[src/rtl/ctrl_pkg.sv]
// rtl/ctrl_pkg.sv - WISC-15 control package: opcodes, ALU commands, control bundle
package ctrl_pkg;

    localparam int CMD_W = 4;
    localparam int RD_W  = 4;

    typedef enum logic [3:0] {
        OP_ADD  = 4'd0,  OP_PADDSB = 4'd1,  OP_SUB = 4'd2,  OP_NAND = 4'd3,
        OP_XOR  = 4'd4,  OP_SLL    = 4'd5,  OP_SRL = 4'd6,  OP_SRA  = 4'd7,
        OP_LW   = 4'd8,  OP_SW     = 4'd9,  OP_LHB = 4'd10, OP_LLB  = 4'd11,
        OP_B    = 4'd12, OP_CALL   = 4'd13, OP_RET = 4'd14, OP_HLT  = 4'd15
    } opcode_e;

    localparam logic [CMD_W-1:0] ALU_ADD    = 4'b0000;
    localparam logic [CMD_W-1:0] ALU_SUB    = 4'b0001;
    localparam logic [CMD_W-1:0] ALU_PADDSB = 4'b0010;
    localparam logic [CMD_W-1:0] ALU_XOR    = 4'b0100;
    localparam logic [CMD_W-1:0] ALU_NAND   = 4'b1000;
    localparam logic [CMD_W-1:0] ALU_SLL    = 4'b1100;
    localparam logic [CMD_W-1:0] ALU_SRL    = 4'b1110;
    localparam logic [CMD_W-1:0] ALU_SRA    = 4'b1111;

    typedef struct packed {
        logic [CMD_W-1:0] alu_cmd;
        logic             set_over;
        logic             set_zero;
        logic             branch;
        logic             mem_wrt;
        logic             mem_to_reg;
        logic             reg_wrt;
        logic             halt;
        logic [RD_W-1:0]  rd;
        logic             valid;
    } ctrl_bundle_t;

    // Register-register ALU ops and SW read the rt field.
    function automatic logic uses_rt(input logic [3:0] op);
        return (op <= 4'd7) || (op == 4'd9);
    endfunction

endpackage

[src/rtl/ctrl_pipe_if.sv]
// rtl/ctrl_pipe_if.sv - ID inputs and stage-aligned control outputs; perf counters under CTRL_PIPE_PERF_EN
interface ctrl_pipe_if #(
    parameter int OP_W      = 4,
    parameter int ALU_CMD_W = 4,
    parameter int REG_W     = 4
);
    logic [OP_W-1:0]      id_op;
    logic                 id_valid;
    logic [REG_W-1:0]     id_rd;
    logic [REG_W-1:0]     id_rs;
    logic [REG_W-1:0]     id_rt;
    logic                 stall;
    logic                 flush;
    logic                 hazard_stall;
    logic                 ex_valid;
    logic [ALU_CMD_W-1:0] ex_alu_cmd;
    logic                 ex_set_over;
    logic                 ex_set_zero;
    logic                 ex_branch;
    logic                 mem_valid;
    logic                 mem_wrt;
    logic                 mem_to_reg;
    logic                 wb_valid;
    logic                 wb_reg_wrt;
    logic                 wb_mem_to_reg;
    logic [REG_W-1:0]     wb_rd;
    logic                 halted;
`ifdef CTRL_PIPE_PERF_EN
    logic [31:0]          perf_retired;
    logic [31:0]          perf_bubbles;
`endif

    modport master (
        output id_op, id_valid, id_rd, id_rs, id_rt, stall, flush,
        input  hazard_stall, ex_valid, ex_alu_cmd, ex_set_over, ex_set_zero, ex_branch,
        input  mem_valid, mem_wrt, mem_to_reg,
        input  wb_valid, wb_reg_wrt, wb_mem_to_reg, wb_rd, halted
`ifdef CTRL_PIPE_PERF_EN
        , input perf_retired, perf_bubbles
`endif
    );

    modport slave (
        input  id_op, id_valid, id_rd, id_rs, id_rt, stall, flush,
        output hazard_stall, ex_valid, ex_alu_cmd, ex_set_over, ex_set_zero, ex_branch,
        output mem_valid, mem_wrt, mem_to_reg,
        output wb_valid, wb_reg_wrt, wb_mem_to_reg, wb_rd, halted
`ifdef CTRL_PIPE_PERF_EN
        , output perf_retired, perf_bubbles
`endif
    );
endinterface

[src/rtl/ctrl_decode.sv]
// rtl/ctrl_decode.sv - combinational opcode to control bundle decoder (valid=1 for legal codes)
module ctrl_decode
    import ctrl_pkg::*;
#(
    parameter int OP_W = 4
) (
    input  logic [OP_W-1:0] op,
    output ctrl_bundle_t    ctrl
);

    always_comb begin
        ctrl = '0;
        // Codes above the low 16 stay an all-zero bubble.
        if (int'(op) < 16) begin
            ctrl.valid = 1'b1;
            case (op[3:0])
                OP_ADD:    begin ctrl.alu_cmd = ALU_ADD;  ctrl.set_over = 1'b1; ctrl.set_zero = 1'b1; ctrl.reg_wrt = 1'b1; end
                OP_PADDSB: begin ctrl.alu_cmd = ALU_PADDSB; ctrl.reg_wrt = 1'b1; end
                OP_SUB:    begin ctrl.alu_cmd = ALU_SUB;  ctrl.set_over = 1'b1; ctrl.set_zero = 1'b1; ctrl.reg_wrt = 1'b1; end
                OP_NAND:   begin ctrl.alu_cmd = ALU_NAND; ctrl.set_zero = 1'b1; ctrl.reg_wrt = 1'b1; end
                OP_XOR:    begin ctrl.alu_cmd = ALU_XOR;  ctrl.set_zero = 1'b1; ctrl.reg_wrt = 1'b1; end
                OP_SLL:    begin ctrl.alu_cmd = ALU_SLL;  ctrl.set_zero = 1'b1; ctrl.reg_wrt = 1'b1; end
                OP_SRL:    begin ctrl.alu_cmd = ALU_SRL;  ctrl.set_zero = 1'b1; ctrl.reg_wrt = 1'b1; end
                OP_SRA:    begin ctrl.alu_cmd = ALU_SRA;  ctrl.set_zero = 1'b1; ctrl.reg_wrt = 1'b1; end
                OP_LW:     begin ctrl.reg_wrt = 1'b1; ctrl.mem_to_reg = 1'b1; end
                OP_SW:     ctrl.mem_wrt = 1'b1;
                OP_LHB:    ctrl.reg_wrt = 1'b1;
                OP_LLB:    ctrl.reg_wrt = 1'b1;
                OP_B:      ctrl.branch = 1'b1;
                OP_CALL:   begin ctrl.branch = 1'b1; ctrl.reg_wrt = 1'b1; end
                OP_RET:    ctrl.branch = 1'b1;
                OP_HLT:    ctrl.halt = 1'b1;
                default:   ctrl.valid = 1'b0;
            endcase
        end
    end

endmodule

[src/rtl/ctrl_pipe.sv]
// rtl/ctrl_pipe.sv - ID/EX/MEM/WB control pipeline with load-use hazard, stall, flush, halt; CTRL_PIPE_PERF_EN adds perf counters
module ctrl_pipe
    import ctrl_pkg::*;
#(
    parameter int OP_W      = 4,
    parameter int ALU_CMD_W = 4,
    parameter int REG_W     = 4
) (
    input  logic        clk,
    input  logic        rst,
    ctrl_pipe_if.slave  bus
);

    ctrl_bundle_t id_dec;
    ctrl_bundle_t id_ctrl;
    ctrl_bundle_t ex_q;
    ctrl_bundle_t mem_q;
    ctrl_bundle_t wb_q;
    logic         halt_seen;
    logic         halted_q;
    logic         rt_used;
    logic         hazard;
    logic         take_id;

    ctrl_decode #(.OP_W(OP_W)) u_decode (
        .op   (bus.id_op),
        .ctrl (id_dec)
    );

    // After HLT has entered EX, ID is ignored so only bubbles follow it.
    assign take_id = id_dec.valid && bus.id_valid && !halt_seen;

    always_comb begin
        id_ctrl = '0;
        if (take_id) begin
            id_ctrl    = id_dec;
            id_ctrl.rd = id_dec.reg_wrt ? RD_W'(bus.id_rd) : '0;
        end
    end

    assign rt_used = id_dec.valid && uses_rt(bus.id_op[3:0]);
    assign hazard  = ex_q.valid && ex_q.mem_to_reg && (ex_q.rd != '0) &&
                     ((ex_q.rd == RD_W'(bus.id_rs)) || ((ex_q.rd == RD_W'(bus.id_rt)) && rt_used));

    always_ff @(posedge clk) begin
        if (rst) begin
            ex_q      <= '0;
            mem_q     <= '0;
            wb_q      <= '0;
            halt_seen <= 1'b0;
            halted_q  <= 1'b0;
        end else if (!bus.stall) begin
            ex_q  <= (hazard || bus.flush) ? '0 : id_ctrl;
            mem_q <= ex_q;
            wb_q  <= mem_q;
            if (!hazard && !bus.flush && id_ctrl.halt) begin
                halt_seen <= 1'b1;
            end
            if (mem_q.valid && mem_q.halt) begin
                halted_q <= 1'b1;
            end
        end
    end

    assign bus.hazard_stall  = hazard;
    assign bus.ex_valid      = ex_q.valid;
    assign bus.ex_alu_cmd    = ALU_CMD_W'(ex_q.alu_cmd);
    assign bus.ex_set_over   = ex_q.set_over;
    assign bus.ex_set_zero   = ex_q.set_zero;
    assign bus.ex_branch     = ex_q.branch;
    assign bus.mem_valid     = mem_q.valid;
    assign bus.mem_wrt       = mem_q.mem_wrt;
    assign bus.mem_to_reg    = mem_q.mem_to_reg;
    assign bus.wb_valid      = wb_q.valid;
    assign bus.wb_reg_wrt    = wb_q.reg_wrt;
    assign bus.wb_mem_to_reg = wb_q.mem_to_reg;
    assign bus.wb_rd         = REG_W'(wb_q.rd);
    assign bus.halted        = halted_q;

    logic unused_wb_bits;
    assign unused_wb_bits = ^{wb_q.alu_cmd, wb_q.set_over, wb_q.set_zero, wb_q.branch, wb_q.mem_wrt, wb_q.halt};

`ifdef CTRL_PIPE_PERF_EN
    logic [31:0] retired_q;
    logic [31:0] bubbles_q;

    always_ff @(posedge clk) begin
        if (rst) begin
            retired_q <= '0;
            bubbles_q <= '0;
        end else if (!bus.stall && !halted_q) begin
            if (wb_q.valid) begin
                retired_q <= retired_q + 32'd1;
            end else begin
                bubbles_q <= bubbles_q + 32'd1;
            end
        end
    end

    assign bus.perf_retired = retired_q;
    assign bus.perf_bubbles = bubbles_q;
`endif

endmodule

[src/flat_wrapper.sv]
// flat-port wrapper written by rule: the top's interface ports become plain ports
module ctrl_pipe_flat import ctrl_pkg::*;
#(
    parameter int OP_W      = 4,
    parameter int ALU_CMD_W = 4,
    parameter int REG_W     = 4
)
  (clk, rst, bus_id_op, bus_id_valid, bus_id_rd, bus_id_rs, bus_id_rt, bus_stall, bus_flush, bus_hazard_stall, bus_ex_valid, bus_ex_alu_cmd, bus_ex_set_over, bus_ex_set_zero, bus_ex_branch, bus_mem_valid, bus_mem_wrt, bus_mem_to_reg, bus_wb_valid, bus_wb_reg_wrt, bus_wb_mem_to_reg, bus_wb_rd, bus_halted);
  ctrl_pipe_if #(.OP_W(OP_W), .ALU_CMD_W(ALU_CMD_W), .REG_W(REG_W)) bus_i ();
  input  logic clk;
  input  logic rst;
  input wire logic [$bits(bus_i.id_op)-1:0] bus_id_op;
  input wire logic [$bits(bus_i.id_valid)-1:0] bus_id_valid;
  input wire logic [$bits(bus_i.id_rd)-1:0] bus_id_rd;
  input wire logic [$bits(bus_i.id_rs)-1:0] bus_id_rs;
  input wire logic [$bits(bus_i.id_rt)-1:0] bus_id_rt;
  input wire logic [$bits(bus_i.stall)-1:0] bus_stall;
  input wire logic [$bits(bus_i.flush)-1:0] bus_flush;
  output wire logic [$bits(bus_i.hazard_stall)-1:0] bus_hazard_stall;
  output wire logic [$bits(bus_i.ex_valid)-1:0] bus_ex_valid;
  output wire logic [$bits(bus_i.ex_alu_cmd)-1:0] bus_ex_alu_cmd;
  output wire logic [$bits(bus_i.ex_set_over)-1:0] bus_ex_set_over;
  output wire logic [$bits(bus_i.ex_set_zero)-1:0] bus_ex_set_zero;
  output wire logic [$bits(bus_i.ex_branch)-1:0] bus_ex_branch;
  output wire logic [$bits(bus_i.mem_valid)-1:0] bus_mem_valid;
  output wire logic [$bits(bus_i.mem_wrt)-1:0] bus_mem_wrt;
  output wire logic [$bits(bus_i.mem_to_reg)-1:0] bus_mem_to_reg;
  output wire logic [$bits(bus_i.wb_valid)-1:0] bus_wb_valid;
  output wire logic [$bits(bus_i.wb_reg_wrt)-1:0] bus_wb_reg_wrt;
  output wire logic [$bits(bus_i.wb_mem_to_reg)-1:0] bus_wb_mem_to_reg;
  output wire logic [$bits(bus_i.wb_rd)-1:0] bus_wb_rd;
  output wire logic [$bits(bus_i.halted)-1:0] bus_halted;
  assign bus_i.id_op = bus_id_op;
  assign bus_i.id_valid = bus_id_valid;
  assign bus_i.id_rd = bus_id_rd;
  assign bus_i.id_rs = bus_id_rs;
  assign bus_i.id_rt = bus_id_rt;
  assign bus_i.stall = bus_stall;
  assign bus_i.flush = bus_flush;
  assign bus_hazard_stall = bus_i.hazard_stall;
  assign bus_ex_valid = bus_i.ex_valid;
  assign bus_ex_alu_cmd = bus_i.ex_alu_cmd;
  assign bus_ex_set_over = bus_i.ex_set_over;
  assign bus_ex_set_zero = bus_i.ex_set_zero;
  assign bus_ex_branch = bus_i.ex_branch;
  assign bus_mem_valid = bus_i.mem_valid;
  assign bus_mem_wrt = bus_i.mem_wrt;
  assign bus_mem_to_reg = bus_i.mem_to_reg;
  assign bus_wb_valid = bus_i.wb_valid;
  assign bus_wb_reg_wrt = bus_i.wb_reg_wrt;
  assign bus_wb_mem_to_reg = bus_i.wb_mem_to_reg;
  assign bus_wb_rd = bus_i.wb_rd;
  assign bus_halted = bus_i.halted;
  ctrl_pipe #(.OP_W(OP_W), .ALU_CMD_W(ALU_CMD_W), .REG_W(REG_W)) u_core (.clk(clk), .rst(rst), .bus(bus_i));
endmodule
[config.mk]
export PLATFORM = asap7
export DESIGN_NAME = ctrl_pipe_flat
export DESIGN_NICKNAME = d
export VERILOG_FILES = /design/src/rtl/ctrl_pkg.sv /design/src/rtl/ctrl_pipe_if.sv /design/src/rtl/ctrl_decode.sv /design/src/rtl/ctrl_pipe.sv /design/src/flat_wrapper.sv
export SDC_FILE = /design/constraint.sdc
export NUM_CORES = 1
export LEC_CHECK = 0
export ABC_AREA = 1
export BUFFER_PORTS_ARGS = -buffer_cell BUFx2_ASAP7_75t_R
export CORE_MARGIN = 1
export CORE_UTILIZATION = 26
export CORNER = TC
export DETAILED_ROUTE_END_ITERATION = 12
export GPL_ROUTABILITY_DRIVEN = 0
export SLEW_MARGIN = 0
export SYNTH_ARGS = -nofsm -noshare
export SYNTH_HDL_FRONTEND = slang
export SYNTH_SLANG_ARGS = --single-unit
[constraint.sdc]
# times in ps, capacitances in fF
create_clock -name clk -period 560 [get_ports clk]
set_input_delay 28 -clock clk [delete_from_list [all_inputs] [get_ports clk]]
set_output_delay 28 -clock clk [all_outputs]
set_load 0.5 [all_outputs]
==> impl_results.md <==
- Clk sink count: 34
- Fin crit share: 55.0%
- Clock H-tree levels: 2
- R2R cell count: 7
- Detail Route M3 WL: 196 um
- R2r endpoint: u_core.halt_seen
- Top cell by count, worst path: AOI21x1
- Fillers: between 400 and 500
- DP HPWL: 342 um
- Synthesized cell area: between 20 and 30 sq um
- R2R Path Start: u_core.ex_q[2]
- Final Skew: about 5.3 ps
- CTS buffer count: 5
- Reg with most FFs: u_core.ex_q
- Leakage: about 25 nW
- DR WL M4: ~31 um
- Sequential share of the synthesized area: 38.1%
- DP Cell Count: 305
- Final worst-path setup slack: ~250 ps
- Final ANT Viol Nets: 0
- NumNets Final: roughly 270
- #FFs+latches synth: 34
- CP Max Fanout: 16
- Core Box Area: 96.6 sq um
- Wire length per cell: approximately 1.4 um
- # setup viols final: 0
- Die extent in x: around 12 um
- Port Buffers: 40
- DR vias/cell: 5.18
- Most common cell after layout, fill and taps aside: BUFx2
- Largest delay contributor family on the critical path: compound AO/OA/AOI/OAI gates
- Slew HR: between 40% and 50%
- Hold Slack: roughly 9.0 ps
- Max Cap Viol: 0
- CTS Root Cell: BUFx2
- Hold Path Depth: 3
- WL final: around 430 um
- Cell Chain, Critical Path: XNOR2x2 > NOR2x1 > NAND2x1 > OAI21x1 > AOI21x1 > NAND3x1 > AOI21x1
- Layout cell share with drive strength beyond 1: between 30% and 40%
- Final slew viol count: 0
- Pre-Repair DR Iteration Count: 2
- Outcome: finished clean
- Slew @ Worst Pin: between 150 and 200 ps
- Syn Inst Count: around 210
- Total GRT Usage: 3.87%
- Die area: ~140 sq um
- RSZ-0062 raised after global routing: false
- Global-route wire length before repair: approximately 730 um
- Congestion Overflow GR: 0
- Worst hold path startpoint: bus_id_op[1]
- Starting Density: 26.9%
- Dpl ws: between 200 and 250 ps
- Largest regs: u_core.ex_q (8), u_core.mem_q (6)
- Endpoint, Worst Hold: u_core.bus.ex_alu_cmd[0]
- Row cnt: 36
- Syn Nets: 229
- Post-CTS Setup Bufs: 0
- Max reg flops: 8
- Final hold viol count: 0
- Io pins: 41
- Mapped Avg Cell Area: 0.125 sq um
- PD cells: 4490 nW/um^2
- Netlist cell types: 21
- Period minus WS final: ~300 ps
- WP buf/inv: 0
- Die H: about 12 um
- Reg-to-reg setup timing slack: roughly 250 ps
- Vias in the first global route: about 1700
- Ys Warns: 1
- Pwr Total: around 0.00014 W
- N_diodes: 0
- Vias: between 1500 and 2000
- CP Data Arrival Time: between 300 and 400 ps
- Clock transition at path regs: between 30 and 40 ps
- Area growth syn-to-layout: 17.6%
- Worst Setup End Kind: flip-flop
- Critical Path RT: roughly 600 ps
- Crit Path Class: flip-flop to flip-flop
- 1st-iter DRT viols: 19
- Worst-Skew Late Latency: approximately 53 ps
- Largest buffer count on any clock path: 2
- Slowest stage delay, CP: between 80 and 90 ps
- CP Launch Type: flip-flop
- VDD IR-drop max: roughly 1.1 mV
- Most frequent cells in the layout: BUFx2 (49), INVx1 (39), DFFHQNx1 (34), NAND2x1 (23), OA21x2 (23)
- DRC viols: 0
- Pin count of the biggest net entering global routing: 33
- Fmax: 3.24 GHz
- Worst hold path class: input port to flip-flop
- Setup TNS: 0 ps
- Highest routing layer actually used: M5
- WL M2: 177 um
- Layout Cells excl Fill: around 320
- CP max stage cell: AOI21x1
- CTS tree: done
report_power, final:
group,switching (W),internal [W]
Combinational,0.0000123,0.0000105
Clock,0.0000253,0.0000138
Sequential,0.00000117,0.0000740
Total,0.0000389,0.0000983
worst reg2reg max path: stages, from the launching register on:
cell and delay (ps):
DFFHQNx1 74, XNOR2x2 37, NOR2x1 11, NAND2x1 16, OAI21x1 16, AOI21x1 88
NAND3x1 34, AOI21x1 18
cell type report:
type | instances | area, sq um | share of cell area [%]
multi-input cells | 119 | 13.0 | 42.4
repair buffers | 44 | 3.21 | 10.5
clock buffers | 6 | 0.481 | 1.57
inverters | 40 | 1.76 | 5.77
flip-flops and latches | 34 | 9.91 | 32.4
clock inverters | 2 | 0.146 | 0.477
well taps | 72 | 2.10 | 6.86
kinds of logic (layout without fill, tap and decap cells):
kind of cell	count (synthesis)	count (layout)	synth area share, %
DFF	34	34	38.1
AOI/OAI and AO/OA	57	57	23.4
xor gates and xnor gates	8	8	4.93
buffers and inverters	55	92	12.0
and+or+nand+nor	54	54	21.5
through the flow:
stage	cell area (sq um)	utilization [%]
after floorplan	26.0	-
after global placement	29.7	30.7
after detailed placement	29.7	30.7
after CTS	30.6	31.7
after global routing	30.6	31.7
final	30.6	31.7
synth_stat cells:
| library cell | instances | area, sq um |
|---|---|---|
| OA211x2 | 1 | 0.117 |
| NAND3x1 | 11 | 1.76 |
| BUFx6f | 1 | 0.146 |
| OR4x1 | 1 | 0.102 |
| OAI21x1 | 3 | 0.350 |
| AO21x1 | 8 | 0.700 |
| OA21x2 | 23 | 2.35 |
| INVx2 | 1 | 0.0583 |
| DFFHQNx1 | 34 | 9.91 |
| AO22x1 | 1 | 0.131 |
| AOI21x1 | 21 | 2.45 |
| AND2x2 | 6 | 0.525 |
| NOR2x1 | 10 | 0.875 |
| XNOR2x2 | 6 | 0.962 |
| NAND2x1 | 23 | 2.01 |
| XOR2x2 | 2 | 0.321 |
| NAND2x2 | 1 | 0.146 |
| INVx1 | 39 | 1.71 |
| BUFx2 | 13 | 0.948 |
| OR2x2 | 2 | 0.175 |
| BUFx12f | 1 | 0.262 |
per-layer routing:
layer	track usage, %	up-vias
M7	0	-
M6	0	0
M5	1.80	0
M4	1.85	31
M3	7.16	66
M2	8.29	834
M1	-	712
repair_timing:
item,in CTS,in global routing
gates resized for setup,0,0
endpoints found under the hold margin,4,0
hold buffers,4,0
worst max-delay path by stage:
stage	startpoint	endpoint	slack [ps]	cells after the start
after floorplan	u_core.ex_q[2]	u_core.bus.ex_set_zero	315	9
after global placement	bus_stall	u_core.bus.ex_valid	249	4
after global routing	u_core.ex_q[4]	u_core.halt_seen	237	7
final	u_core.ex_q[2]	u_core.halt_seen	252	7
after CTS	u_core.ex_q[2]	u_core.halt_seen	249	7
after detailed placement	bus_stall	u_core.bus.ex_valid	246	4
Note: power is estimated with default switching activity, not from simulation.
